File: config.mk
export PLATFORM = asap7
export DESIGN_NAME = mem_access_stage
export DESIGN_NICKNAME = d
export VERILOG_FILES = /design/src/rtl/mem_access_stage.sv
export SDC_FILE = /design/constraint.sdc
export NUM_CORES = 1
export LEC_CHECK = 0
export ABC_AREA = 0
export BUFFER_PORTS_ARGS = -buffer_cell BUFx3_ASAP7_75t_R
export CORE_AREA = 1 1 14.6 14.8
export CORNER = TC
export DETAILED_ROUTE_END_ITERATION = 12
export DIE_AREA = 0 0 15.6 15.8
export PLACE_DENSITY_LB_ADDON = 0.25
export SLEW_MARGIN = 15
export SYNTH_ARGS = -nofsm -noshare
export SYNTH_HDL_FRONTEND = slang
export SYNTH_SLANG_ARGS = --single-unit
File: constraint.sdc
# times in ps, capacitances in fF
create_clock -name clk_i -period 920 [get_ports clk_i]
set_input_delay 138 -clock clk_i [delete_from_list [all_inputs] [get_ports clk_i]]
set_output_delay 138 -clock clk_i [all_outputs]
set_load 1 [all_outputs]
File: src/rtl/mem_access_stage.sv
`default_nettype none
// ============================================================================
// Module      : mem_access_stage
// Description : MEM pipeline stage; word loads/stores over a req/ack memory
//               port with timeout, stall generation and MEM/WB registers.
// Revision    : 1.0 - initial release
// ============================================================================
module mem_access_stage #(
  parameter int TIMEOUT = 64
) (
  input  logic        clk_i,
  input  logic        rst_i,
  input  logic        RegWrite_i,
  input  logic        MemtoReg_i,
  input  logic        MemRead_i,
  input  logic        MemWrite_i,
  input  logic [31:0] ALUResult_i,
  input  logic [31:0] RS2data_i,
  input  logic [4:0]  RDaddr_i,
  output logic        mem_req_o,
  output logic        mem_we_o,
  output logic [31:0] mem_addr_o,
  output logic [31:0] mem_wdata_o,
  input  logic        mem_ack_i,
  input  logic [31:0] mem_rdata_i,
  output logic        stall_o,
  output logic        RegWrite_o,
  output logic        MemtoReg_o,
  output logic [31:0] ALUResult_o,
  output logic [31:0] ReadData_o,
  output logic [4:0]  RDaddr_o,
  output logic        misalign_o,
  output logic        timeout_o
);

  localparam logic [0:0] c_IDLE = 1'b0;
  localparam logic [0:0] c_BUSY = 1'b1;
  localparam logic [7:0] c_LAST_WAIT = 8'(TIMEOUT - 1);

  logic [0:0]  r_state;
  logic [0:0]  w_stateNext;
  logic [7:0]  r_waitCnt;
  logic        r_capRegWrite;
  logic        r_capMemtoReg;
  logic [31:0] r_capALUResult;
  logic [4:0]  r_capRDaddr;

  logic w_access;
  logic w_aligned;
  logic w_lastWait;
  logic w_pass;
  logic w_misalign;
  logic w_issue;
  logic w_complete;
  logic w_expire;
  logic w_stall;

  assign w_access   = MemRead_i | MemWrite_i;
  assign w_aligned  = (ALUResult_i[1:0] == 2'b00);
  assign w_lastWait = (r_waitCnt == c_LAST_WAIT);

  // State register
  always_ff @(posedge clk_i or posedge rst_i) begin
    if (rst_i) r_state <= c_IDLE;
    else       r_state <= w_stateNext;
  end

  // Next-state logic
  always_comb begin
    w_stateNext = r_state;
    case (r_state)
      c_IDLE:  if (w_access && w_aligned) w_stateNext = c_BUSY;
      c_BUSY:  if (mem_ack_i || w_lastWait) w_stateNext = c_IDLE;
      default: w_stateNext = c_IDLE;
    endcase
  end

  // Output / control decode; an ack on the final wait cycle still completes
  always_comb begin
    w_pass     = 1'b0;
    w_misalign = 1'b0;
    w_issue    = 1'b0;
    w_complete = 1'b0;
    w_expire   = 1'b0;
    w_stall    = 1'b0;
    case (r_state)
      c_IDLE: begin
        if (!w_access)       w_pass = 1'b1;
        else if (!w_aligned) w_misalign = 1'b1;
        else begin
          w_issue = 1'b1;
          w_stall = 1'b1;
        end
      end
      c_BUSY: begin
        if (mem_ack_i)       w_complete = 1'b1;
        else if (w_lastWait) w_expire = 1'b1;
        else                 w_stall = 1'b1;
      end
      default: ;
    endcase
    if (rst_i) w_stall = 1'b0;
  end

  assign stall_o = w_stall;

  always_ff @(posedge clk_i or posedge rst_i) begin
    if (rst_i) begin
      mem_req_o      <= 1'b0;
      mem_we_o       <= 1'b0;
      mem_addr_o     <= 32'd0;
      mem_wdata_o    <= 32'd0;
      r_waitCnt      <= 8'd0;
      r_capRegWrite  <= 1'b0;
      r_capMemtoReg  <= 1'b0;
      r_capALUResult <= 32'd0;
      r_capRDaddr    <= 5'd0;
      RegWrite_o     <= 1'b0;
      MemtoReg_o     <= 1'b0;
      ALUResult_o    <= 32'd0;
      ReadData_o     <= 32'd0;
      RDaddr_o       <= 5'd0;
      misalign_o     <= 1'b0;
      timeout_o      <= 1'b0;
    end else begin
      misalign_o  <= w_misalign;
      timeout_o   <= w_expire;
      // MEM/WB defaults to a bubble unless something retires this cycle
      RegWrite_o  <= 1'b0;
      MemtoReg_o  <= 1'b0;
      ALUResult_o <= 32'd0;
      ReadData_o  <= 32'd0;
      RDaddr_o    <= 5'd0;

      if (w_pass) begin
        RegWrite_o  <= RegWrite_i;
        MemtoReg_o  <= MemtoReg_i;
        ALUResult_o <= ALUResult_i;
        RDaddr_o    <= RDaddr_i;
      end

      if (w_issue) begin
        r_capRegWrite  <= RegWrite_i;
        r_capMemtoReg  <= MemtoReg_i;
        r_capALUResult <= ALUResult_i;
        r_capRDaddr    <= RDaddr_i;
        mem_req_o      <= 1'b1;
        mem_we_o       <= MemWrite_i;
        mem_addr_o     <= ALUResult_i;
        mem_wdata_o    <= RS2data_i;
        r_waitCnt      <= 8'd0;
      end

      if (w_complete) begin
        RegWrite_o  <= r_capRegWrite;
        MemtoReg_o  <= r_capMemtoReg;
        ALUResult_o <= r_capALUResult;
        ReadData_o  <= mem_we_o ? 32'd0 : mem_rdata_i;
        RDaddr_o    <= r_capRDaddr;
        mem_req_o   <= 1'b0;
      end else if (w_expire) begin
        mem_req_o <= 1'b0;
      end else if (r_state == c_BUSY) begin
        r_waitCnt <= r_waitCnt + 8'd1;
      end
    end
  end

endmodule
`default_nettype wire

==> results of run 1 <==
## cells in the final DEF, fill, tap and decap left out, drive strengths merged
master / netlist / layout
BUF: 39 / 272
INV: 154 / 165
DFFASRHQN: 155 / 155
TIEHI: 1 / 155
OA21: 77 / 77
OR2: 71 / 71
AO32: 39 / 39
AND3: 33 / 33
OAI21: 6 / 6
AND2: 6 / 6
NOR2: 6 / 6
NAND2: 5 / 5
OR3: 4 / 4
AO21: 3 / 3
OR5: 2 / 2
OR4: 2 / 2
NOR3: 2 / 2
OA211: 1 / 1
AOI21: 1 / 1
AOI211: 1 / 1
OA31: 1 / 1
CKINVDC: 0 / 1
## state kept, by name, indices dropped and copies added (netlist names)
signal and cells:
ALUResult_o 32, MemtoReg_o 1, RDaddr_o 5, ReadData_o 32
RegWrite_o 1, mem_req_o 1, mem_wdata_o 32, mem_we_o 1
misalign_o 1, r_capALUResult 32, r_capMemtoReg 1, r_capRDaddr 5
r_capRegWrite 1, r_state 1, r_waitCnt 8, timeout_o 1
## per-layer routing
| metal | part of all wire [%] | routed length [um] | vias to the layer above | track usage, % |
|---|---|---|---|---|
| M4 | 12 | 257 | 159 | 4.102 |
| M7 | 0 | 0 | - | 0 |
| M2 | 34 | 712 | 3652 | 22.88 |
| M6 | 0 | 0 | 0 | 0 |
| M5 | 7.8 | 163 | 0 | 5.223 |
| M3 | 46 | 949 | 542 | 19.45 |
| M1 | - | - | 2521 | - |
## final timing paths
kind | startpoint | endpoint | depth (start not counted)
min in group asynchronous | rst_i | ReadData_o[22]$_DFF_PP0_ | 2
setup reg to reg | r_state$_DFF_PP0_ | ALUResult_o[21]$_DFF_PP0_ | 4
hold reg to reg | r_waitCnt[6]$_DFF_PP0_ | r_waitCnt[6]$_DFF_PP0_ | 1
hold / removal | r_waitCnt[6]$_DFF_PP0_ | r_waitCnt[6]$_DFF_PP0_ | 1
setup / recovery | r_state$_DFF_PP0_ | stall_o | 5
max in group asynchronous | rst_i | ALUResult_o[13]$_DFF_PP0_ | 3
## power breakdown
part / leakage [nW] / internal (mW) / switching [mW]
Clock: 6.87 / 0.0906 / 0.0802
Combinational: 63.9 / 0.0700 / 0.0608
Sequential: 25.8 / 0.188 / 0.00984
## worst max-delay path, stage by stage, from the launching register on
cell and delay (ps):
DFFASRHQNx1 89, OA211x2 57, BUFx3 71, OR2x2 53, AND2x2 23, BUFx3 18
## kinds of logic after synthesis
family                 share of synthesized area (%)
buffers and inverters                          10.30
AND/OR/NAND/NOR                                12.47
AO/OA/AOI/OAI                                  14.86
other                                        0.04640
flip-flops                                     62.33
## area by class of cell
class                   instances  area share [%]
clock buffers                  19           2.923
clock inverters                12           1.012
repair buffers                253           17.26
inverters                     154           5.311
tie cells                     155           5.288
multi-input cells             260           20.10
well taps                     100           2.275
flip-flops and latches        155           45.83
==> flow_metrics.tcl, run 1 <==
set metrics [dict create \
    grt_max_degree 76 \
    crit_type "flip-flop to output port" \
    worst_pin_slew_ps 253.4 \
    period_share_pct 59.06 \
    synth_area_sq_um 94.27 \
    cp.arrival_ps 405 \
    track_usage_pct 10.36 \
    hpwl_um 1461 \
    grt_pass1_vias 6436 \
    r2r_slack_ps 539 \
    cts_sinks 155 \
    multi_input_area_sq_um 25.76 \
    synth_cells 609 \
    syn_area_per_cell_sq_um 0.1548 \
    synthTopCellsByCount "155 x DFFASRHQNx1, 153 x INVx1, 77 x OA21x2, 71 x OR2x2, 39 x AO32x1" \
    drive_gt1_share_pct 44.05 \
    worstPathMaxFanout 75 \
    htree_levels 4 \
    clkLatencyLatePin_ps 84 \
    worstPathRequired_ps 782 \
    drt-vias-per-instance 6.204 \
    max_slew_margin_pct 20.80 \
    fin_skew_ps 5.464 \
    cp-end-kind "output port" \
    ys_seq_area_share_pct 62.33 \
    area_growth_pct 35.99 \
    cts_resized 0 \
    yosysMostFrequentCell "DFFASRHQNx1" \
    cts_tree "done" \
    fin_hold_ws_ps 65.79 \
    fin_cells 1108 \
    cts_setup_buffers 0 \
    wl_per_cell_um 1.878 \
    drv_cap 0 \
    start_util_pct 51.52 \
    yosys.area.top_type_share_pct 62.33 \
    design_area_sq_um 128.2 \
    hold_buffers 0 \
    place_area_sq_um 123.2 \
    fill_cells 972 \
    peakVddDrop_uv 1567 \
    final_core_util_pct 70.06 \
    die_area_sq_um 246.5 \
    max_freq_mhz 1840 \
    p_per_area_nw_per_um2 3900 \
    numCtsBuffers 17 \
    grt_pass1_wl_um 3225 \
    drc 0 \
    synth_top_cell_by_area "DFFASRHQNx1" \
    routed_wl_um 2081 \
    critPathLaunchType "flip-flop" \
    ys_types 26 \
    leakage_nw 96.56 \
    period_needed_ps 543.4 \
    grt_remaining_overflow 0 \
    core_sq_um 183.0 \
    die_y_um 15.80 \
    status "complete, no violations" \
    setup_viol 0 \
    dieWidth_um 15.60 \
    ant_nets 0 \
    fin_nets 1104 \
    async_flop_share_pct 100.0 \
    hold_class "flip-flop to flip-flop" \
    final-max-slew-violation-count 0 \
    dp.cells 1077 \
    rows 50 \
    clkTransAtPathRegs_ps 16 \
    portBuffers 247 \
    synth_seq_cells 155 \
    hold_viol 0 \
    timing.final.ws_setup_ps 376.6 \
    power_mw 0.5000 \
    clk_path_buf_depth 2 \
    ios 248 \
    drt_iter0_markers 170 \
    rsz0062_at_grt "false" \
    vias 6874 \
    dr.pass1.iters 5 \
    fin_tns_setup_ps 0 \
    ctsRootBufferMaster "BUFx4" \
    gp_congestion 0.5572 \
    yosysWarningCount 1 \
    synthTopCellsByArea "DFFASRHQNx1 62%, OA21x2 8.3%, INVx1 7.1%" \
    seqCellArea_sq_um 58.76 \
    synthFlopType "DFFASRHQNx1" \
    n_antenna_cell 0 \
    pre_cts_slack_ps 390.6 \
]
(Power assumes the default switching activity.)
==> inputs of run 2 (changes only) <==
==> constraint.sdc (replaced) <==
# times in ps, capacitances in fF
create_clock -name clk_i -period 515 [get_ports clk_i]
set_input_delay 77.25 -clock clk_i [delete_from_list [all_inputs] [get_ports clk_i]]
set_output_delay 77.25 -clock clk_i [all_outputs]
set_load 1 [all_outputs]
==> run 2 against run 1 <==
Via count increased by 0.52%. Critical endpoint unchanged. First-iteration DRC count rose by 18%. Die area is the same. Sequential share of layout area shrank 0.37 points. Sequential power increased by 79%. Largest power group unchanged. Critical path depth unchanged. Non-clock buffer count grew 2.
==> flow_metrics.tcl, run 2 (same netlist as run 1, synthesis figures left out) <==
set metrics [dict create \
    status "complete, no violations" \
    grt_remaining_overflow 0 \
    peakVddDrop_uv 3355 \
    start_util_pct 51.52 \
    hold_class "input port to flip-flop" \
    clockPowerShare_pct 34.9 \
    drive_gt1_share_pct 44.21 \
    cts_setup_buffers 0 \
    switching_share_pct 30.73 \
    ios 248 \
    cpMaxStageDelayCell "DFFASRHQNx1" \
    hold_buffers 0 \
    cp.arrival_ps 342 \
    slowest_delay_ps 83 \
    fin_nets 1106 \
    htree_levels 4 \
    die_y_um 15.80 \
    crit_family "simple AND/OR/NAND/NOR gates" \
    clkTransAtPathRegs_ps 17 \
    pre_cts_slack_ps 177.2 \
    cts_sinks 155 \
    reg2regPathDepth 5 \
    critPathLaunchType "flip-flop" \
    p_per_area_nw_per_um2 6983 \
    timing.final.ws_setup_ps 96.25 \
    cp-end-kind "output port" \
    drt_iter0_markers 201 \
    dr.pass1.iters 4 \
    rows 50 \
    rsz0062_at_grt "false" \
    layout_commonest_cell "BUFx3" \
    ctsRootBufferMaster "BUFx4" \
    clkLatencyLatePin_ps 84 \
    pwr-share-comb_pct 25.8 \
    core_sq_um 183.0 \
    dieWidth_um 15.60 \
    drt-vias-per-instance 6.220 \
    ant_nets 0 \
    fin_tns_setup_ps 0 \
    worst_pin_slew_ps 226.7 \
    gp_congestion 0.5617 \
    max_freq_mhz 2388 \
    design_area_sq_um 129.2 \
    grt_pass1_wl_um 3287 \
    p_int_mw 0.6250 \
    path_depth 5 \
    clk_path_buf_depth 2 \
    routed_wl_um 2091 \
    track_usage_pct 10.49 \
    leakage_nw 97.17 \
    grt_pass1_vias 6518 \
    worstPathRequired_ps 438 \
    cts_tree "done" \
    wl_per_cell_um 1.882 \
    grt_max_degree 75 \
    most-common-layout-cells "253 x BUFx3, 155 x DFFASRHQNx1, 155 x TIEHIx1" \
    numCtsBuffers 17 \
    drv_cap 0 \
    area_growth_pct 37.09 \
    switching_power_mw 0.2773 \
    period_needed_ps 418.8 \
    power_mw 0.9024 \
    fin_skew_ps 5.149 \
    path_buf_inv 1 \
    period_share_pct 81.31 \
    worstPathMaxFanout 7 \
    hold_viol 0 \
    power_frac_seq_pct 39.3 \
    portBuffers 247 \
    drc 0 \
    crit_type "flip-flop to output port" \
    vias 6910 \
    die_area_sq_um 246.5 \
    place_area_sq_um 123.3 \
    min_path_cells 2 \
    n_antenna_cell 0 \
    hpwl_um 1485 \
    final-max-slew-violation-count 0 \
    max_slew_margin_pct 29.16 \
    setup_viol 0 \
    crit_chain "OR5x1, OA31x2, OR2x2, AND2x2, BUFx3" \
    cts_resized 0 \
]
[run 2: layout make-up]
type,count,area [sq um]
tap,100,2.916
fill,972,53.74
clock inverter,13,2.143
clock buffer,19,3.718
timing repair buffer,255,22.35
tie,155,6.780
sequential,155,58.76
multi-input combinational,260,25.76
inverter,154,6.809
[run 2: worst paths after layout]
path                       slack [ps]              startpoint                              to
max in group asynchronous         347                   rst_i   r_capALUResult[9]$_DFFE_PP0P_
max                                96  r_waitCnt[1]$_DFF_PP0_                         stall_o
max reg2reg                       186       r_state$_DFF_PP0_  r_capALUResult[12]$_DFFE_PP0P_
min in group asynchronous          20                   rst_i        ReadData_o[21]$_DFF_PP0_
min reg2reg                        66  r_waitCnt[6]$_DFF_PP0_          r_waitCnt[6]$_DFF_PP0_
min                                 6          mem_rdata_i[8]         ReadData_o[8]$_DFF_PP0_
[run 2: power by group through the flow]
stage,clock (mW),combinational (mW),sequential [mW]
global placement,0,0.232,0.360
CTS,0.318,0.234,0.355
floorplan,0,0.138,0.358
detailed placement,0,0.233,0.361
finish,0.315,0.233,0.355
global route,0.331,0.245,0.357
[run 2: stage by stage]
| stage | std cells | util [%] | hold WS (ps) |
|---|---|---|---|
| 2_1_floorplan | 763 | - | 61.24 |
| 3_3_place_gp | 1078 | 67.39 | 64.61 |
| 3_5_place_dp | 1078 | 67.39 | 65.82 |
| 4_1_cts | 1110 | 70.59 | 0.2794 |
| 5_1_grt | 1111 | 70.63 | 0.5875 |
| 6_report | 1111 | 70.63 | 6.425 |
[run 2: metal layers]
| layer | wire length [um] | track usage (%) |
|---|---|---|
| M4 | 267 | 4.277 |
| M5 | 157 | 4.888 |
| M2 | 704 | 23.64 |
| M3 | 961 | 19.53 |
| M7 | 0 | 0 |
| M6 | 0 | 0 |
==> inputs of run 3 (changes only) <==
==> constraint.sdc (replaced) <==
# times in ps, capacitances in fF
create_clock -name clk_i -period 430 [get_ports clk_i]
set_input_delay 64.5 -clock clk_i [delete_from_list [all_inputs] [get_ports clk_i]]
set_output_delay 64.5 -clock clk_i [all_outputs]
set_load 1 [all_outputs]
==> run 3 against run 2 <==
Core utilization increased by 2.6 points. Cell area increased by 3.7%. Via count increased by 5.6%. Sequential share of layout area decreased by 1.6 points. Register-to-register slack got worse by 62 ps. Count of clock-buffer cells in the layout increased by 1. Sequential power increased by 19%. Global-route usage increased by 0.80 points. Die area unchanged. Clock power increased by 17%. Clock skew increased by 0.27 ps.
==> flow_metrics.tcl, run 3 (same netlist as run 1, synthesis figures left out) <==
set metrics [dict create \
    status "complete, no violations" \
    peakVddDrop_uv 3017 \
    area_growth_pct 42.10 \
    start_util_pct 51.52 \
    clkLatencyLatePin_ps 85 \
    drt-vias-per-instance 6.152 \
    numCtsBuffers 17 \
    fin_tns_setup_ps 0 \
    rsz0062_at_grt "false" \
    p_per_area_nw_per_um2 8122 \
    most-common-layout-cells "253 x BUFx3, 155 x DFFASRHQNx1, 155 x TIEHIx1" \
    max_freq_mhz 2471 \
    cp.arrival_ps 340 \
    final-max-slew-violation-count 0 \
    period_needed_ps 404.7 \
    grt_remaining_overflow 0 \
    place_area_sq_um 123.7 \
    grt_pass1_vias 6956 \
    crit_type "flip-flop to output port" \
    fin_hold_ws_ps 6.563 \
    hold_viol 0 \
    ant_nets 0 \
    drt_iter0_markers 128 \
    cts_sinks 155 \
    worstPathMaxFanout 7 \
    fin_nets 1181 \
    clkTransAtPathRegs_ps 16 \
    layout_commonest_cell "BUFx3" \
    grt_pass1_wl_um 3523 \
    cp-end-kind "output port" \
    htree_levels 4 \
    vias 7296 \
    grt_max_degree 76 \
    wl_per_cell_um 1.913 \
    die_area_sq_um 246.5 \
    core_sq_um 183.0 \
    cts_tree "done" \
    dr.pass1.iters 4 \
    track_usage_pct 11.29 \
    critPathLaunchType "flip-flop" \
    leakage_nw 102.7 \
    rows 50 \
    drive_gt1_share_pct 48.07 \
    worstPathRequired_ps 366 \
    routed_wl_um 2269 \
    hpwl_um 1536 \
    drc 0 \
    period_share_pct 94.12 \
    hold_class "input port to flip-flop" \
    portBuffers 247 \
    n_antenna_cell 0 \
    ios 248 \
    gp_congestion 0.5708 \
    ctsRootBufferMaster "BUFx4" \
    design_area_sq_um 134.0 \
    worst_pin_slew_ps 212.3 \
    drv_cap 0 \
    dieWidth_um 15.60 \
    clk_path_buf_depth 2 \
    die_y_um 15.80 \
    fin_skew_ps 5.421 \
    setup_viol 0 \
    cts_setup_buffers 0 \
    max_slew_margin_pct 33.65 \
]
## run 3: cell count changes in the layout (fill, tap and decap cells not counted), moves of 2 or more
cell          before  now
CKINVDCx5p33       3    0
INVx6              1    3
BUFx6f             1    4
INVx5              3    1
BUFx2              1   74
INVx4              4    6
## run 3: metal layers
layer  GRT usage, %  routed length [um]  vias to the layer above  part of all wire [%]
M1                -                   -                     2676                     -
M4            4.007                 291                      158                    13
M6                0                   0                        0                     0
M3            23.08                1114                      584                    49
M5            4.603                 146                        2                   6.4
M2            24.05                 717                     3876                    32
M7                0                   0                        -                     0
## run 3: timing repair
action                                  4_1_cts  5_1_grt
hold buffers                                 72        1
endpoints found under the hold margin        87        9
gates resized for setup                       0        0
endpoints found under the setup margin        0        0
## run 3: path summary, 6_finish.rpt
kind | to | startpoint | depth (start not counted) | slack, ps
setup / recovery | stall_o | r_waitCnt[1]$_DFF_PP0_ | 5 | 25
hold / removal | misalign_o$_DFF_PP0_ | MemRead_i | 3 | 7
min in group asynchronous | ReadData_o[30]$_DFF_PP0_ | rst_i | 4 | 18
setup reg to reg | mem_wdata_o[8]$_DFFE_PP0P_ | r_state$_DFF_PP0_ | 5 | 124
max in group asynchronous | ReadData_o[29]$_DFF_PP0_ | rst_i | 5 | 271
hold reg to reg | r_waitCnt[6]$_DFF_PP0_ | r_waitCnt[6]$_DFF_PP0_ | 1 | 65
## run 3: stage by stage
stage / setup slack [ps] / instances / power (mW) / util (%)
floorplan: 14.32 / 763 / 0.5938 / -
global placement: 117.7 / 1081 / 0.7107 / 67.63
detailed placement: 114.3 / 1081 / 0.7141 / 67.63
CTS: 22.43 / 1185 / 1.092 / 73.17
global route: 11.87 / 1186 / 1.122 / 73.21
finish: 25.30 / 1186 / 1.088 / 73.21
## run 3: power by group
part / switching, mW / total [mW] / leakage, nW / internal, mW
Sequential: 0.0210 / 0.424 / 25.8 / 0.403
Clock: 0.175 / 0.369 / 6.91 / 0.194
Combinational: 0.136 / 0.294 / 69.9 / 0.159
## run 3: layout make-up
class | instances | area (sq um)
clock inverters | 12 | 1.108
tie cells | 155 | 6.780
inverters | 154 | 6.809
repair buffers | 330 | 28.04
multi-input cells | 260 | 25.76
clock buffers | 20 | 3.791
flip-flops and latches | 155 | 58.76
well taps | 100 | 2.916
fillers | 887 | 49.02
## run 3: critical path, stage by stage, from the launching register on
cell and delay, ps:
DFFASRHQNx1 83, OR5x1 66, OA31x2 35, OR2x2 31, AND2x2 22, BUFx3 18
